[config.mk]
export PLATFORM = asap7
export DESIGN_NAME = stim_capture_engine
export DESIGN_NICKNAME = d
export VERILOG_FILES = /design/src/rtl/stim_capture_pkg.sv /design/src/rtl/stim_capture_engine_fifo.sv /design/src/rtl/stim_capture_engine.sv
export SDC_FILE = /design/constraint.sdc
export NUM_CORES = 1
export LEC_CHECK = 0
export BUFFER_PORTS_ARGS = -buffer_cell BUFx2_ASAP7_75t_R
export CAP_MARGIN = 20
export CORE_ASPECT_RATIO = 1.5
export CORE_UTILIZATION = 61
export CORNER = BC
export CTS_BUF_LIST = BUFx4_ASAP7_75t_R
export CTS_CLUSTER_SIZE = 14
export DETAILED_ROUTE_END_ITERATION = 10
export GPL_ROUTABILITY_DRIVEN = 0
export PLACE_DENSITY = 0.88
export SLEW_MARGIN = 20
export SYNTH_ARGS = -nofsm -noshare
export SYNTH_HDL_FRONTEND = slang
export SYNTH_SLANG_ARGS = --single-unit
[constraint.sdc]
# times in ps, capacitances in fF
create_clock -name CK -period 205 [get_ports CK]
set_input_delay 20.5 -clock CK [delete_from_list [all_inputs] [get_ports CK]]
set_output_delay 20.5 -clock CK [all_outputs]
set_load 5 [all_outputs]
[src/rtl/stim_capture_pkg.sv]
// Shared types and constants for the stimulus/capture engine.
package stim_capture_pkg;

    typedef enum logic [2:0] {
        IDLE,
        DRIVE,
        SETTLE,
        CAPTURE,
        DONE
    } state_t;

    localparam logic MODE_COUNT = 1'b0;
    localparam logic MODE_LFSR  = 1'b1;

    // Toggle masks for a right-shifting Galois LFSR; bit (t-1) is set for each tap t.
    // Widths outside 2..16 return 0, which makes the generator fall back to counting.
    function automatic logic [15:0] lfsr_taps(int w);
        logic [15:0] mask;
        case (w)
            2:       mask = 16'h0003;
            3:       mask = 16'h0006;
            4:       mask = 16'h000C;
            5:       mask = 16'h0014;
            6:       mask = 16'h0030;
            7:       mask = 16'h0060;
            8:       mask = 16'h00B8;
            9:       mask = 16'h0110;
            10:      mask = 16'h0240;
            11:      mask = 16'h0500;
            12:      mask = 16'h0829;
            13:      mask = 16'h100D;
            14:      mask = 16'h2015;
            15:      mask = 16'h6000;
            16:      mask = 16'hD008;
            default: mask = 16'h0000;
        endcase
        return mask;
    endfunction

endpackage

[src/rtl/stim_capture_engine_fifo.sv]
// Show-ahead capture FIFO: dout always presents the oldest entry while not empty.
module sc_fifo #(
    parameter int W     = 8,
    parameter int DEPTH = 8
) (
    input  logic         CK,
    input  logic         reset,
    input  logic         push,
    input  logic         pop,
    output logic         full,
    output logic         empty,
    input  logic [W-1:0] din,
    output logic [W-1:0] dout
);

    localparam int AW = $clog2(DEPTH);

    logic [W-1:0] mem [DEPTH];
    logic [AW:0]  wr_ptr;
    logic [AW:0]  rd_ptr;
    logic         do_push;
    logic         do_pop;

    // The extra pointer MSB separates "full" from "empty" when the address bits match.
    assign empty   = (wr_ptr == rd_ptr);
    assign full    = (wr_ptr[AW] != rd_ptr[AW]) && (wr_ptr[AW-1:0] == rd_ptr[AW-1:0]);
    assign do_pop  = pop && !empty;
    assign do_push = push && (!full || do_pop);
    assign dout    = mem[rd_ptr[AW-1:0]];

    // Pointer update; a push and a pop on a full FIFO both proceed and occupancy stays put.
    always_ff @(posedge CK or posedge reset) begin
        if (reset) begin
            wr_ptr <= '0;
            rd_ptr <= '0;
        end else begin
            if (do_push) wr_ptr <= wr_ptr + 1'b1;
            if (do_pop)  rd_ptr <= rd_ptr + 1'b1;
        end
    end

    // Storage array; contents are meaningless until the write pointer passes them.
    always_ff @(posedge CK) begin
        if (do_push) mem[wr_ptr[AW-1:0]] <= din;
    end

endmodule

[src/rtl/stim_capture_engine.sv]
// Stimulus generator and response capture: drives vectors, waits, and queues {vector, response}.
module stim_capture_engine
    import stim_capture_pkg::*;
#(
    parameter int IN_W       = 1,
    parameter int OUT_W      = 1,
    parameter int NUM_PAT    = 2,
    parameter int SETTLE_CYC = 1,
    parameter int FIFO_DEPTH = 8
) (
    input  logic                  CK,
    input  logic                  reset,
    input  logic                  start,
    input  logic                  mode,
    input  logic [IN_W-1:0]       seed,
    output logic [IN_W-1:0]       dut_in,
    input  logic [OUT_W-1:0]      dut_out,
    output logic                  rd_valid,
    input  logic                  rd_ready,
    output logic [IN_W+OUT_W-1:0] rd_data,
    output logic                  busy,
    output logic                  done
);

    localparam int              PCW         = (NUM_PAT > 1) ? $clog2(NUM_PAT) : 1;
    localparam logic [PCW-1:0]  LAST_PAT    = PCW'(NUM_PAT - 1);
    localparam logic [7:0]      SETTLE_LOAD = 8'(SETTLE_CYC - 1);
    localparam logic [15:0]     TAPS16      = lfsr_taps(IN_W);
    localparam logic [IN_W-1:0] TAPS        = TAPS16[IN_W-1:0];
    localparam bit              LFSR_OK     = (IN_W >= 2);

    if (IN_W < 1 || IN_W > 16) begin : g_bad_in_w
        $error("stim_capture_engine: IN_W must be 1..16");
    end
    if (NUM_PAT < 1 || NUM_PAT > (1 << IN_W)) begin : g_bad_num_pat
        $error("stim_capture_engine: NUM_PAT must be 1..2**IN_W");
    end
    if (SETTLE_CYC < 1 || SETTLE_CYC > 255) begin : g_bad_settle
        $error("stim_capture_engine: SETTLE_CYC must be 1..255");
    end
    if (FIFO_DEPTH < 2 || (FIFO_DEPTH & (FIFO_DEPTH - 1)) != 0) begin : g_bad_depth
        $error("stim_capture_engine: FIFO_DEPTH must be a power of two >= 2");
    end

    state_t         state;
    logic [IN_W-1:0] vec;
    logic [IN_W-1:0] vec_next;
    logic [PCW-1:0]  pat_cnt;
    logic [7:0]      settle_cnt;
    logic            run_mode;
    logic            fifo_full;
    logic            fifo_empty;
    logic            capture_ok;

    // A capture may go ahead when there is room, or when the reader frees a slot this same cycle.
    assign capture_ok = (state == CAPTURE) && (!fifo_full || rd_ready);
    assign rd_valid   = !fifo_empty;

    // Next vector: Galois right-shift LFSR, or a plain wrapping counter.
    always_comb begin
        vec_next = vec + 1'b1;
        if (run_mode == MODE_LFSR && LFSR_OK) begin
            vec_next = vec >> 1;
            if (vec[0]) vec_next = vec_next ^ TAPS;
        end
    end

    // Run sequencer with registered dut_in, busy and done.
    always_ff @(posedge CK or posedge reset) begin
        if (reset) begin
            state      <= IDLE;
            vec        <= '0;
            dut_in     <= '0;
            pat_cnt    <= '0;
            settle_cnt <= '0;
            run_mode   <= MODE_COUNT;
            busy       <= 1'b0;
            done       <= 1'b0;
        end else begin
            done <= 1'b0;
            case (state)
                IDLE: begin
                    if (start) begin
                        run_mode <= mode;
                        if (mode == MODE_LFSR && LFSR_OK)
                            vec <= (seed == '0) ? IN_W'(1) : seed;
                        else
                            vec <= '0;
                        pat_cnt <= '0;
                        busy    <= 1'b1;
                        state   <= DRIVE;
                    end
                end
                DRIVE: begin
                    dut_in     <= vec;
                    settle_cnt <= SETTLE_LOAD;
                    state      <= SETTLE;
                end
                SETTLE: begin
                    if (settle_cnt == 8'd0)
                        state <= CAPTURE;
                    else
                        settle_cnt <= settle_cnt - 8'd1;
                end
                CAPTURE: begin
                    if (capture_ok) begin
                        if (pat_cnt == LAST_PAT) begin
                            done  <= 1'b1;
                            state <= DONE;
                        end else begin
                            pat_cnt <= pat_cnt + 1'b1;
                            vec     <= vec_next;
                            state   <= DRIVE;
                        end
                    end
                end
                DONE: begin
                    busy  <= 1'b0;
                    state <= IDLE;
                end
                default: state <= IDLE;
            endcase
        end
    end

    sc_fifo #(
        .W     (IN_W + OUT_W),
        .DEPTH (FIFO_DEPTH)
    ) u_fifo (
        .CK    (CK),
        .reset (reset),
        .push  (capture_ok),
        .pop   (rd_ready),
        .full  (fifo_full),
        .empty (fifo_empty),
        .din   ({vec, dut_out}),
        .dout  (rd_data)
    );

endmodule

Word-level counts from Yosys, hierarchy flattened --
Memories as Yosys holds them, arrays and structs flattened. Cells that the tools add are included.
Operators by class: add/subtract/negate cells 5, equality and inequality tests 12, muxes and demuxes 21, reductions and logical operators 18
Operators by type and width (number):
- 8-bit one-hot mux with 2 select lines | 1
- 3-bit 2-to-1 mux | 4
- 3-bit one-hot mux with 4 select lines | 1
- 1-bit 2-to-1 mux | 11
- 4-bit by 1-bit adder with 4-bit output, second input constant | 2
- 8-bit logical NOT | 1
- 8-bit 2-to-1 mux | 1
- 2-bit != test, second input constant | 4
- 8-bit by 1-bit subtractor with 8-bit output, second input constant | 1
- 3-bit by 2-bit equality test with 1-bit output, second input constant | 2
- 1-bit one-hot mux with 2 select lines | 3
- 3-bit AND reduction | 2
- 2-bit nonzero test | 3
- 4-bit equality test | 1
- 1-bit logical AND | 4
- 2-bit AND reduction | 2
- 4-bit AND reduction | 1
- 3-bit by 1-bit equality test with 1-bit output, second input constant | 1
- 3-bit equality test | 1
- 3-bit equality test, second input constant | 1
- 3-bit logical NOT | 1
- 1-bit adder, second input constant | 2
- 1-bit logical NOT | 2
- 1-bit logical OR | 2
- other kinds (2) | 2
Word-level totals: flip-flop bits (word level) 24, bits in writable memories 16, output and inout port bits 6, logic and storage cells 66, memories 1
Memories:
- u_fifo.mem | words 8, width 2, read ports 1, clocked after memory_dff 0, wr ports 1, RTL line stim_capture_engine_fifo.sv:18 | logic [W-1:0] mem [DEPTH];

Depth between registers and ports, before layout --
Gate-level depths: netlist of the first run.
depth after elaboration 8, mapped depth 6, depth with buffers taken out 4

Cells and area by module --
Synthesis of the first run repeated with hierarchy kept, for this count alone.
Second synthesis, totals: cells, all modules 255, area total of the unflattened synthesis 33.738 µm²
Modules (own cells, without submodules):
- sc_fifo | instances 1, cells an instance 159, area each 20.747 µm²
- stim_capture_engine | instances 1, cells an instance 96, area each 12.991 µm²

Worst setup path after synthesis of the first run --
Ideal clock, no wire load.
kind reg2reg, start reg u_fifo.rd_ptr[2], end mem u_fifo.mem[2][0] (netlist name), library setup time 15.0 ps, data arrival time 179.0 ps, required time 190.0 ps, path slack 11.0 ps, stages on the path, launching flop included 7, clock period less this slack 194.0 ps, cells stage by stage DFFASRHQNx1 XOR2x1 OR5x1 BUFx6f BUFx6f NAND2x1 AO21x2
On the way: word-level cells in the longest chain between the ends 8
Ends and longest elaborated chain:
- from (decl) | RTL line stim_capture_engine_fifo.sv:20 | logic [AW:0] rd_ptr;
- from (signal assigned) | RTL line stim_capture_engine_fifo.sv:38 | if (do_pop) rd_ptr <= rd_ptr + 1'b1;
- 3-bit equality test | RTL line stim_capture_engine_fifo.sv:26 | assign full = (wr_ptr[AW] != rd_ptr[AW]) && (wr_ptr[AW-1:0] == rd_ptr[AW-1:0]);
- 1-bit logical AND | RTL line stim_capture_engine_fifo.sv:26
- 1-bit logical NOT | RTL line stim_capture_engine_fifo.sv:28, stim_capture_engine.sv:56
- 1-bit logical OR | RTL line stim_capture_engine.sv:56 | assign capture_ok = (state == CAPTURE) && (!fifo_full || rd_ready);
- 1-bit logical AND | RTL line stim_capture_engine.sv:56
- 1-bit logical AND * | RTL line stim_capture_engine_fifo.sv:28 | assign do_push = push && (!full || do_pop);
- 1-bit 2-to-1 mux * | RTL line stim_capture_engine_fifo.sv:44 | if (do_push) mem[wr_ptr[AW-1:0]] <= din;
- 1-bit 2-to-1 mux (implied by the code) * | RTL line stim_capture_engine_fifo.sv:44
- to (decl) | RTL line stim_capture_engine_fifo.sv:18
Every way passes the cells marked *; elsewhere a longest branch is shown, timed or not.

Worst setup path after layout of the first run --
start reg u_fifo.rd_ptr[1], end out rd_data[0]
On the way: word-level cells in the longest chain between the ends 1
Ends and longest elaborated chain:
- memory read 8 x 2 bit
- to (decl) | RTL line stim_capture_engine.sv:20 | output logic [IN_W+OUT_W-1:0] rd_data,
Every way passes these cells.

==> results summary, run 1 <==
The flow ran to the end, but the final reports show violations. The final reports fail on negative setup slack. The post-synthesis sequential area ratio is 0.403. The max-slew violation total from the final report is 0.

The post-synthesis sequential element count came out at 40. In the final layout, the share of cells above drive strength 1 is 0.301. The effective utilization at floorplan came out at 0.634.

The largest total area in the synthesized netlist belongs to DFFASRHQNx1_ASAP7_75t_R. In this run the count of I/O pins placed on the die edge is 13. The number of design-rule violations left by the first detailed-router iteration is 43.

The DRC violation count after routing came out at 0. The first-pass iteration count of the detailed router came out at 2. The number of warnings printed during yosys synthesis came out at 1. The average size of a mapped cell is 0.138 µm².

The vertical extent of the die came out at 11.2 µm. The final critical path time including I/O delays and setup is 220 ps. The post-route non-filler standard cell count came out at 365. The most common cell in the synthesized netlist is INVx1_ASAP7_75t_R. Dividing the detail-routed wire length by the instance count gives 1.66 µm. The final setup slack of the worst path is -15.3 ps. In this run the most critical hold path is launched from start. The critical path is of the flop to output pin type.

The endpoint type of the worst setup path is an output pin. The number of maximum-capacitance constraint violations is 0. The combined area of all synthesized cells came out at 34.1 µm². Setup repair after global routing could not meet its margin everywhere. The number of port buffers is 10.

The worst IR drop on VDD came out at 0.0105 V. The worst-case clock skew is 3.21 ps. The detailed placer's ending HPWL is 430 µm.

The total global-route track usage is 0.0842. The antenna diode count is 0. The number of nets with antenna violations after detailed routing came out at 0. The deepest clock path buffer count is 2.

The startpoint of the worst-slack reg-to-reg timing path is u_fifo.rd_ptr[1]$_DFFE_PP0P_. The tightest min-delay check is of the input port to flop type. The number of global-route vias before repair is 2222. The most critical setup path has its startpoint at u_fifo.rd_ptr[1]$_DFFE_PP0P_.

The clock network latency to the later pin of the worst-skew pair came out at 43 ps. The worst-margin pin slew is 152 ps. Counting tap cells, the placed design contains a total of 346 instances. The cell sitting at the root of the clock tree is a BUFx4_ASAP7_75t_R. The commonest cells after synthesis are INVx1_ASAP7_75t_R (27), AND3x1_ASAP7_75t_R (26), DFFASRHQNx1_ASAP7_75t_R (24). The H-tree was split into 2 levels. TritonCTS built the clock tree. The routed via count is 2360. The power density over cell area is 46300 nW/µm².

The total placed instance area came out at 37.8 µm². Yosys attributes the largest share of cell area to DFFASRHQNx1_ASAP7_75t_R (27%), DFFHQNx1_ASAP7_75t_R (14%), AND3x1_ASAP7_75t_R (6.7%), NAND2x1_ASAP7_75t_R (5.9%), AOI21x1_ASAP7_75t_R (3.8%). The multi-input combinational cells in the finished layout cover a total of 17.5 µm². The top-area cell type share of the netlist area came out at 0.266. The core footprint came out at 53.9 µm². Clock-pin slew was measured on the worst setup and hold paths at 19 ps. The number of hold violations in the final report was 0. The routed wire length came out at 607 µm.

Of all nets on the critical path, the largest fanout is 5. The worst relative slew slack came out at 0.526. The fill cell instance count of the final layout came out at 266.

Dividing the detail-routed via count by the number of cells gives 6.47. The die span in x came out at 8.11 µm. The tree built by TritonCTS fans out to 40 sinks.

The number of nets in the layout came out at 305. The floorplan has 33 rows. The number of different library cells used by synthesis comes to 38. The count of final setup violators is 3. The global route total overflow is 0.

The number of buffers created by CTS came out at 5. For the worst setup path, the data required time is 185 ps. The area occupied by registers is 13.8 µm². Counting every instance in the synthesized netlist gives 247.

In this run the static leakage power is 0.0227 µW. The fraction of the cycle the final worst path needs came out at 1.07. For this run, the top clock speed supported by timing is 4.54 GHz. The die covers 90.5 µm². STA classifies the critical path startpoint as a flop. The arrival time reported for the critical path endpoint is 200 ps. Summing all non-filler instances in the final layout gives an area of 39.8 µm². The global-route wire length before repair is 985 µm. The area growth from synthesis to layout came out at 16.7%. Entering global routing, the biggest net connects 29 pins.

The fraction of registers with async set or reset after synthesis came out at 0.600. The dominant register cell in the synthesized netlist is DFFASRHQNx1_ASAP7_75t_R.
[worst paths after layout]
| path | end | slack [ps] | cells past startpoint |
|---|---|---|---|
| worst max-delay path | rd_data[0] | -15 | 6 |
| worst min-delay path | pat_cnt$_DFFE_PP0P_ | 3 | 3 |
| worst max register to register | u_fifo.wr_ptr[3]$_DFFE_PP0P_ | -0.4 | 6 |
| worst min register to register | u_fifo.mem[6][1]$_DFFE_PP_ | 35 | 1 |
| max in group asynchronous | state[0]$_DFFE_PP0P_ | 168 | 2 |
| min in group asynchronous | state[1]$_DFFE_PP0P_ | 14 | 2 |
[where the power goes]
part	internal (µW)	switching (µW)	total, µW
registers	459	111	570
clock network	67.9	107	175
logic	571	529	1100
[sequential cells by signal (all words and copies together), names as in the netlist]
| name | count |
|---|---|
| busy | 1 |
| done | 1 |
| u_fifo.mem | 16 |
| settle_cnt | 8 |
| pat_cnt | 1 |
| u_fifo.wr_ptr | 4 |
| state | 3 |
| u_fifo.rd_ptr | 4 |
| vec | 1 |
| dut_in | 1 |
[placed cells by master (no fill, tap or decap), types with 6 or more instances in the layout]
master,instances
TIEHIx1_ASAP7_75t_R,24
AND3x1_ASAP7_75t_R,26
DFFHQNx1_ASAP7_75t_R,16
AND4x1_ASAP7_75t_R,8
NAND2x1_ASAP7_75t_R,23
BUFx2_ASAP7_75t_R,9
BUFx3_ASAP7_75t_R,22
NOR2x1_ASAP7_75t_R,7
INVx1_ASAP7_75t_R,26
OA21x2_ASAP7_75t_R,6
XNOR2x2_ASAP7_75t_R,8
BUFx6f_ASAP7_75t_R,7
AOI21x1_ASAP7_75t_R,11
OA211x2_ASAP7_75t_R,6
AND5x1_ASAP7_75t_R,9
DFFASRHQNx1_ASAP7_75t_R,24
AO21x1_ASAP7_75t_R,10
[cell families after synthesis]
kind of cell | synth area share
simple gates | 0.272
compound gates | 0.168
buf+inv | 0.0837
flops | 0.403
xor+xnor | 0.0717
other cells | 0.00128
[critical path, stage by stage (launching register included)]
cell and delay (ps):
DFFASRHQNx1_ASAP7_75t_R 52, BUFx6f_ASAP7_75t_R 20, BUFx6f_ASAP7_75t_R 14, OA211x2_ASAP7_75t_R 21, AO21x1_ASAP7_75t_R 16, OA21x2_ASAP7_75t_R 18, BUFx6f_ASAP7_75t_R 14
[through the flow]
| step | setup TNS, ps | util | hold WS (ps) | power [µW] | worst slack, ps |
|---|---|---|---|---|---|
| after floorplan | 0 | - | 22.6 | 1440 | 11.0 |
| after global placement | 0 | 0.701 | 35.9 | 1550 | 9.17 |
| after detailed placement | 0 | 0.701 | 35.7 | 1570 | 7.81 |
| after CTS | -25.7 | 0.731 | 3.35 | 1810 | -13.8 |
| after global routing | -46.1 | 0.739 | 2.91 | 1900 | -20.5 |
| final | -28.7 | 0.739 | 3.12 | 1840 | -15.3 |
[repair_timing]
item,CTS,global route
endpoints found under the setup margin,3,6
setup buffers,5,4
endpoints found under the hold margin,1,0
gates cloned,1,0
hold buffers,1,0
pin swaps,2,3
gates resized for setup,10,2
[cell type report]
| class | count | area share |
|---|---|---|
| Multi-Input combinational cell | 162 | 0.440 |
| Sequential cell | 40 | 0.346 |
| Timing Repair Buffer | 38 | 0.0904 |
| Tap cell | 66 | 0.0483 |
| Inverter | 27 | 0.0300 |
| Tie cell | 24 | 0.0264 |
| Clock buffer | 5 | 0.0128 |
| Clock inverter | 3 | 0.00622 |
[metal layers]
layer | track usage | part of all wire | wire length [µm] | vias to the layer above
M1 | - | - | - | 931
M2 | 0.152 | 0.32 | 195 | 1304
M3 | 0.207 | 0.58 | 355 | 111
M4 | 0.0163 | 0.066 | 40 | 14
M5 | 0.0281 | 0.026 | 16 | 0
M6 | 0 | 0 | 0 | 0
M7 | 0 | 0 | 0 | -
No activity file was read; power rests on OpenSTA's default activity.
==> inputs of run 2 (changes only) <==
- CELL_PAD_IN_SITES_DETAIL_PLACEMENT: default -> 1
- CELL_PAD_IN_SITES_GLOBAL_PLACEMENT: default -> 2
- CORE_UTILIZATION: 61 -> 43
- PLACE_DENSITY: 0.88 -> 0.9
==> run 2 against run 1 <==
  * The flow still finishes with violations (negative setup slack)
  * Sequential share of layout area shrank 0.69 points
  * Wire length increased by 9.9%
  * Core utilization decreased by 22 points
  * Sequential power barely moved
  * Total power rose by 1.4%
  * Global-route usage fell by 1.3 points
  * First-iteration DRC count fell by 65%
  * Sequential cell count unchanged
  * Cell area rose by 2.0%
  * Via count rose by 1.1%
  * Combinational power is essentially flat
  * Critical endpoint is now rd_data[1]
  * Largest cell class unchanged
==> results summary, run 2 (same netlist as run 1, synthesis figures left out) <==
The detailed placer's ending HPWL came out at 482 µm. The total number of clock tree sinks is 40. For this run, the total global-route usage over all layers was measured as 0.0709.

The total overflow left after global routing is 0. The I/O pin total is 13. The antenna diode count is 0. Leaving out fill and tap cells, the most frequent cell in the layout is AND3x1_ASAP7_75t_R.

In the final routing, the length of wire on M2 measures 245 µm. The flow ran to the end, but the final reports show violations. Buffers placed on the I/O ports in this run total 10. Setup repair after global routing could not meet its margin everywhere. The static leakage power came out at 0.0232 µW. The worst setup path is captured at an output pin.

For this configuration, the core starts out at a cell density of 0.437. The peak fanout along the critical path is 6. The summed area of non-filler cells in the final layout came out at 40.6 µm². The worst-margin pin slew came out at 157 ps. The root buffer cell chosen for the clock tree is BUFx4_ASAP7_75t_R. The number of maximum-capacitance constraint violations came out at 0.

The DRC violation count after routing came out at 0. The largest net degree at the start of global routing came out at 25. Of the available clock period, the critical path in the final layout requires 1.06. STA classifies the critical path startpoint as a flop. The clock network latency to the later pin of the worst-skew pair is 43 ps. The number of buffers created by CTS came out at 5. The first global-routing pass estimated 1.09 mm of wire. The routed wire length is 667 µm.

Detailed routing placed a total of 21 µm of wire on M4. Compared with the post-synthesis result, the final layout area differs by 19.0%. The power density over cell area came out at 46000 nW/µm².

The worst relative slew slack came out at 0.508. The uppermost signal routing layer after detailed routing is M5. The number of placement rows came out at 40. The total placed instance area came out at 38.4 µm². The M3 wire length is 389 µm. The number of nets with antenna violations after detailed routing is 0. The number of hold violations in the final report is 0.

In this run the worst hold path is classified as input port to flop. The deepest clock path buffer count is 2. The number of global-route vias before repair came out at 2306.

The vertical extent of the die is 12.9 µm. Leaving out fill and tap cells, the most frequent cells in the layout are AND3x1_ASAP7_75t_R (26), INVx1_ASAP7_75t_R (25), DFFASRHQNx1_ASAP7_75t_R (24), TIEHIx1_ASAP7_75t_R (24), NAND2x1_ASAP7_75t_R (23). The count of final setup violators is 2. Derived from the worst setup path, the maximum achievable clock frequency is 4.59 GHz. TritonCTS built the clock tree. The checks that failed: negative setup slack.

After detailed routing, the number of vias per cell comes to 6.26. For this run, the post-layout net count is 307. The kind of critical path is flop to output pin. The routed via count came out at 2386. The arrival time reported for the critical path endpoint came out at 197 ps. Once routing completed, OpenROAD measured the worst setup slack at -12.7 ps. After filler insertion, the fill cell instance count of the layout stands at 550. The worst-case IR drop observed on VDD is 0.00799 V. The area of the die came out at 120 µm².

The number of design-rule violations left by the first detailed-router iteration is 15. The worst-case clock skew is 2.58 ps. Of the cells placed in the final design, the portion with a size suffix greater than 1 is 0.312. The detail-routed net length per standard cell came out at 1.75 µm.

The die span in x came out at 9.28 µm. The clock-pin slew reported for the worst setup and hold paths after clock tree synthesis is 19 ps. The final critical path time including I/O delays and setup came out at 218 ps.

The depth of the CTS H-tree came out at 2. OpenSTA, run right after detailed placement, puts the worst setup slack at 11.8 ps. The max-slew violation total from the final report came to 0. The required time of the worst setup path is 185 ps.

The register with the most flip-flops in the layout has 16 of them. The first-pass iteration count of the detailed router is 4. The core footprint came out at 78.1 µm².
-- run 2: cell count changes in the layout (fill, tap and decap cells not counted) --
| cell | change |
|---|---|
| INVx5_ASAP7_75t_R | -1 |
| BUFx6f_ASAP7_75t_R | +3 |
| BUFx2_ASAP7_75t_R | +1 |
| BUFx3_ASAP7_75t_R | -3 |
| NOR2x1_ASAP7_75t_R | -1 |
| INVx2_ASAP7_75t_R | +1 |
| BUFx4f_ASAP7_75t_R | +1 |
| NOR2x2_ASAP7_75t_R | +1 |
| INVx3_ASAP7_75t_R | +1 |
| INVx1_ASAP7_75t_R | -1 |
-- run 2: final timing paths --
check | slack [ps] | depth (start not counted) | startpoint | end
max | -13 | 6 | u_fifo.rd_ptr[1]$_DFFE_PP0P_ | rd_data[1]
min | 2 | 3 | start | pat_cnt$_DFFE_PP0P_
max reg2reg | 3 | 6 | u_fifo.rd_ptr[0]$_DFFE_PP0P_ | u_fifo.wr_ptr[0]$_DFFE_PP0P_
min reg2reg | 35 | 1 | u_fifo.mem[6][1]$_DFFE_PP_ | u_fifo.mem[6][1]$_DFFE_PP_
max in group asynchronous | 165 | 2 | reset | done$_DFF_PP0_
min in group asynchronous | 15 | 2 | reset | u_fifo.wr_ptr[3]$_DFFE_PP0P_
-- run 2: report_power, final --
group	switching, µW	internal [µW]	leakage, µW	total, µW
Clock	105	65.5	0.000511	171
Sequential	108	460	0.00506	568
Combinational	541	591	0.0176	1130
Total	754	1120	0.0232	1870
-- run 2: final cells by class --
| type | instances | area (µm²) | area share |
|---|---|---|---|
| tie cells | 24 | 1.05 | 0.0258 |
| flip-flops and latches | 40 | 13.8 | 0.339 |
| well taps | 80 | 2.33 | 0.0574 |
| clock inverters | 3 | 0.204 | 0.00502 |
| repair buffers | 40 | 3.97 | 0.0976 |
| inverters | 27 | 1.22 | 0.0301 |
| clock buffers | 5 | 0.510 | 0.0126 |
| multi-input cells | 162 | 17.6 | 0.433 |
-- run 2: critical path, stage by stage (launching register included) --
cell,delay (ps)
DFFASRHQNx1_ASAP7_75t_R,47
BUFx6f_ASAP7_75t_R,19
BUFx6f_ASAP7_75t_R,14
OA211x2_ASAP7_75t_R,25
OR3x1_ASAP7_75t_R,20
OA21x2_ASAP7_75t_R,13
BUFx6f_ASAP7_75t_R,14
-- run 2: what timing repair did --
action | in CTS | in global routing
setup endpoints to repair | 3 | 14
cloned | 1 | 1
hold buffers | 1 | 0
pin swaps | 4 | 5
gates resized for setup | 15 | 6
endpoints found under the hold margin | 1 | 0
setup buffers | 6 | 2
-- run 2: through the flow --
| step | hold slack (ps) | setup TNS (ps) | total power [µW] | cells | util |
|---|---|---|---|---|---|
| after floorplan | 22.6 | 0 | 1440 | 270 | - |
| after global placement | 34.9 | 0 | 1580 | 362 | 0.491 |
| after detailed placement | 35.5 | 0 | 1590 | 362 | 0.491 |
| after CTS | 1.74 | -24.9 | 1850 | 378 | 0.514 |
| after global routing | 1.74 | -40.4 | 1930 | 381 | 0.520 |
| final | 2.43 | -24.6 | 1870 | 381 | 0.520 |
-- run 2: per-layer routing --
metal | track usage | vias to the layer above
M6 | 0 | 0
M1 | - | 934
M2 | 0.140 | 1386
M4 | 0.0139 | 11
M7 | 0 | -
M5 | 0.0184 | 0
M3 | 0.168 | 55
==> inputs of run 3 (changes only) <==
- CORE_UTILIZATION: 43 -> 46
- PLACE_DENSITY: 0.9 -> 0.95
- clock period: 205 -> 275 ps (I/O delays scaled with it)
==> run 3 against run 2 <==
  * The flow now finishes without violations
  * Wire length shrank 7.3%
  * Non-clock buffer count decreased by 23
  * Worst hold slack about the same
  * Count of clock-buffer cells in the layout unchanged
  * Via count decreased by 8.1%
  * Clock skew rose by 0.79 ps
  * Largest cell class unchanged
  * Critical endpoint is now rd_data[0]
  * Critical path type unchanged
  * Die area decreased by 5.3%
  * Highest routed layer unchanged
  * Critical path depth unchanged
  * Total power down 33%
  * Final cell count fell by 7.1%
  * Core utilization is 0.80 points higher
  * Register-to-register slack improved by 54 ps
==> results summary, run 3 (same netlist as run 1, synthesis figures left out) <==
The run finished with clean final reports. The antenna diode count is 0. In the final timing run, aggregate negative setup slack is 0 ps. The tightest min-delay check is of the input port to flop type. The max-slew violation total from the final report came out at 0. The global route total overflow is 0.

The DRC violation count after routing is 0. For this run, the total global-route usage over all layers was measured as 0.0720. The die covers 113 µm².

The depth of the CTS H-tree came out at 2. The CTS root buffer is BUFx4_ASAP7_75t_R. The clock network latency to the later pin of the worst-skew pair came out at 43 ps. The clock-pin slew reported for the worst setup and hold paths after clock tree synthesis came out at 19 ps.

The worst setup path is captured at an output pin. In this run the vertical extent of the chip is 12.6 µm. Based on the critical path, the design can be clocked at up to 4.03 GHz. The library cell used most frequently in the layout, excluding fill and tap cells, is INVx1_ASAP7_75t_R.

The routed wire length on M4 is 23 µm. For this block, the initial DRC count from the detailed router was 63. The worst IR drop on VDD came out at 0.00627 V. The static leakage power came out at 0.0201 µW.

The deepest clock path buffer count is 2. The number of buffers inserted by post-CTS setup repair is 0. The minimum setup slack among reg-to-reg paths is 58 ps. The endpoint identified for the worst register-to-register timing path is state[1]$_DFFE_PP0P_. The worst-case clock skew came out at 3.36 ps. Power spread over the standard cell area amounts to 33300 nW/µm². The hold path endpoint is u_fifo.rd_ptr[0]$_DFFE_PP0P_. STA classifies the critical path startpoint as a flop. In the detailed route, the total length drawn on M3 is 362 µm. The die span in x came out at 9.03 µm. The area growth from synthesis to layout came out at 10.5%. The flip-flop count of the largest register, all copies and words added came out at 16. The I/O pin total is 13. Across the run, the number of max-cap violations was 0. The startpoint of the worst-slack reg-to-reg timing path is u_fifo.rd_ptr[2]$_DFFE_PP0P_. The arrival time reported for the critical path endpoint came out at 221 ps. Setup repair after global routing left no endpoint under its margin. Setup violations remaining at the end of the flow were counted as 0. After detailed routing, the average wire length per cell comes to 1.75 µm. The number of placement rows came out at 38. The global routing M2 resource utilization came out at 0.136. Along the worst hold path, the cell count comes to 3. The final critical path time including I/O delays and setup is 248 ps. The number of buffers created by CTS came out at 5. The setup slack at placement came out at 54.7 ps.

The fraction of layout instances using a drive strength above 1 came out at 0.245. The detailed router put a total of 215 µm of wire on M2. The number of port buffers came out at 10.

The first detailed-routing pass took 4 iterations. TritonCTS built the clock tree. The worst-margin pin slew is 153 ps. The routed layout has 2193 vias.

The fraction of the cycle the final worst path needs is 0.903. The M4 global-route usage is 0.0180. The global routing stage identified its most utilized layer as M3.

The net count of the finished layout is 284. The required time of the worst setup path came out at 248 ps. The global-route wire length before repair came out at 1.04 mm. The largest net degree at the start of global routing came out at 26. The number of hold buffers added after CTS is 0. The peak fanout along the critical path came out at 12. The effective utilization at floorplan came out at 0.478. The final setup slack of the worst path is 26.8 ps.

The routed wire length is 618 µm. The M3 track utilization from global routing came out at 0.168. The beginning of the worst hold path is rd_ready. The worst relative slew slack came out at 0.522.

The number of hold violations in the final report is 0. The core region is 71.5 µm². The number of global-route vias before repair was 2277. The detailed placer's ending HPWL came out at 466 µm. The kind of critical path is flop to output pin.

Leaving out fill and tap cells, the most frequent cells in the layout are INVx1_ASAP7_75t_R (27), AND3x1_ASAP7_75t_R (26), DFFASRHQNx1_ASAP7_75t_R (24), TIEHIx1_ASAP7_75t_R (24), NAND2x1_ASAP7_75t_R (23). Dividing the detail-routed via count by the number of cells gives 6.19. The cell count of the worst reg-to-reg path came out at 5.

The total number of clock tree sinks is 40. Once the clock tree was built, the resizer swapped 0 gates to a different size. The number of nets with antenna violations after detailed routing is 0.
-- run 3: worst max-delay path by stage --
stage | end | cells past startpoint | startpoint | slack [ps]
floorplan | u_fifo.mem[2][0]$_DFFE_PP_ | 6 | u_fifo.rd_ptr[2]$_DFFE_PP0P_ | 81
global placement | u_fifo.mem[6][0]$_DFFE_PP_ | 5 | u_fifo.rd_ptr[2]$_DFFE_PP0P_ | 58
detailed placement | u_fifo.mem[6][0]$_DFFE_PP_ | 5 | u_fifo.rd_ptr[2]$_DFFE_PP0P_ | 55
CTS | rd_data[0] | 6 | u_fifo.rd_ptr[1]$_DFFE_PP0P_ | 25
global route | rd_data[0] | 6 | u_fifo.rd_ptr[1]$_DFFE_PP0P_ | 19
finish | rd_data[0] | 6 | u_fifo.rd_ptr[1]$_DFFE_PP0P_ | 27
-- run 3: power by group --
part / switching, µW / internal (µW) / total, µW
combinational: 351 / 339 / 689
clock: 78.2 / 48.8 / 127
sequential: 96.5 / 343 / 439
-- run 3: layout make-up --
type / count / area, µm²
Clock buffer: 5 / 0.510
Clock inverter: 3 / 0.204
Fill cell: 511 / 33.7
Inverter: 27 / 1.18
Multi-Input combinational cell: 162 / 17.5
Sequential cell: 40 / 13.8
Tap cell: 76 / 2.22
Tie cell: 24 / 1.05
Timing Repair Buffer: 17 / 1.34
-- run 3: metal layers --
metal	share of wire	up-vias
M1	-	888
M2	0.35	1235
M3	0.59	56
M4	0.037	14
M5	0.026	0
M6	0	0
M7	0	-
-- run 3: metrics by stage --
step                area (µm²)   util  hold slack, ps  total power [µW]  instances
floorplan                 35.2      -            29.6              1080        270
global placement          37.0  0.518            35.7              1130        346
detailed placement        37.0  0.518            35.4              1140        346
CTS                       37.7  0.528            1.42              1260        354
global route              37.7  0.528            1.91              1300        354
finish                    37.7  0.528            2.45              1260        354
-- run 3: critical path: stages (launching register included) --
cell                     delay, ps
DFFASRHQNx1_ASAP7_75t_R         51
BUFx3_ASAP7_75t_R               26
INVx1_ASAP7_75t_R               15
OA211x2_ASAP7_75t_R             30
OR3x1_ASAP7_75t_R               21
OA21x2_ASAP7_75t_R              13
BUFx2_ASAP7_75t_R               19
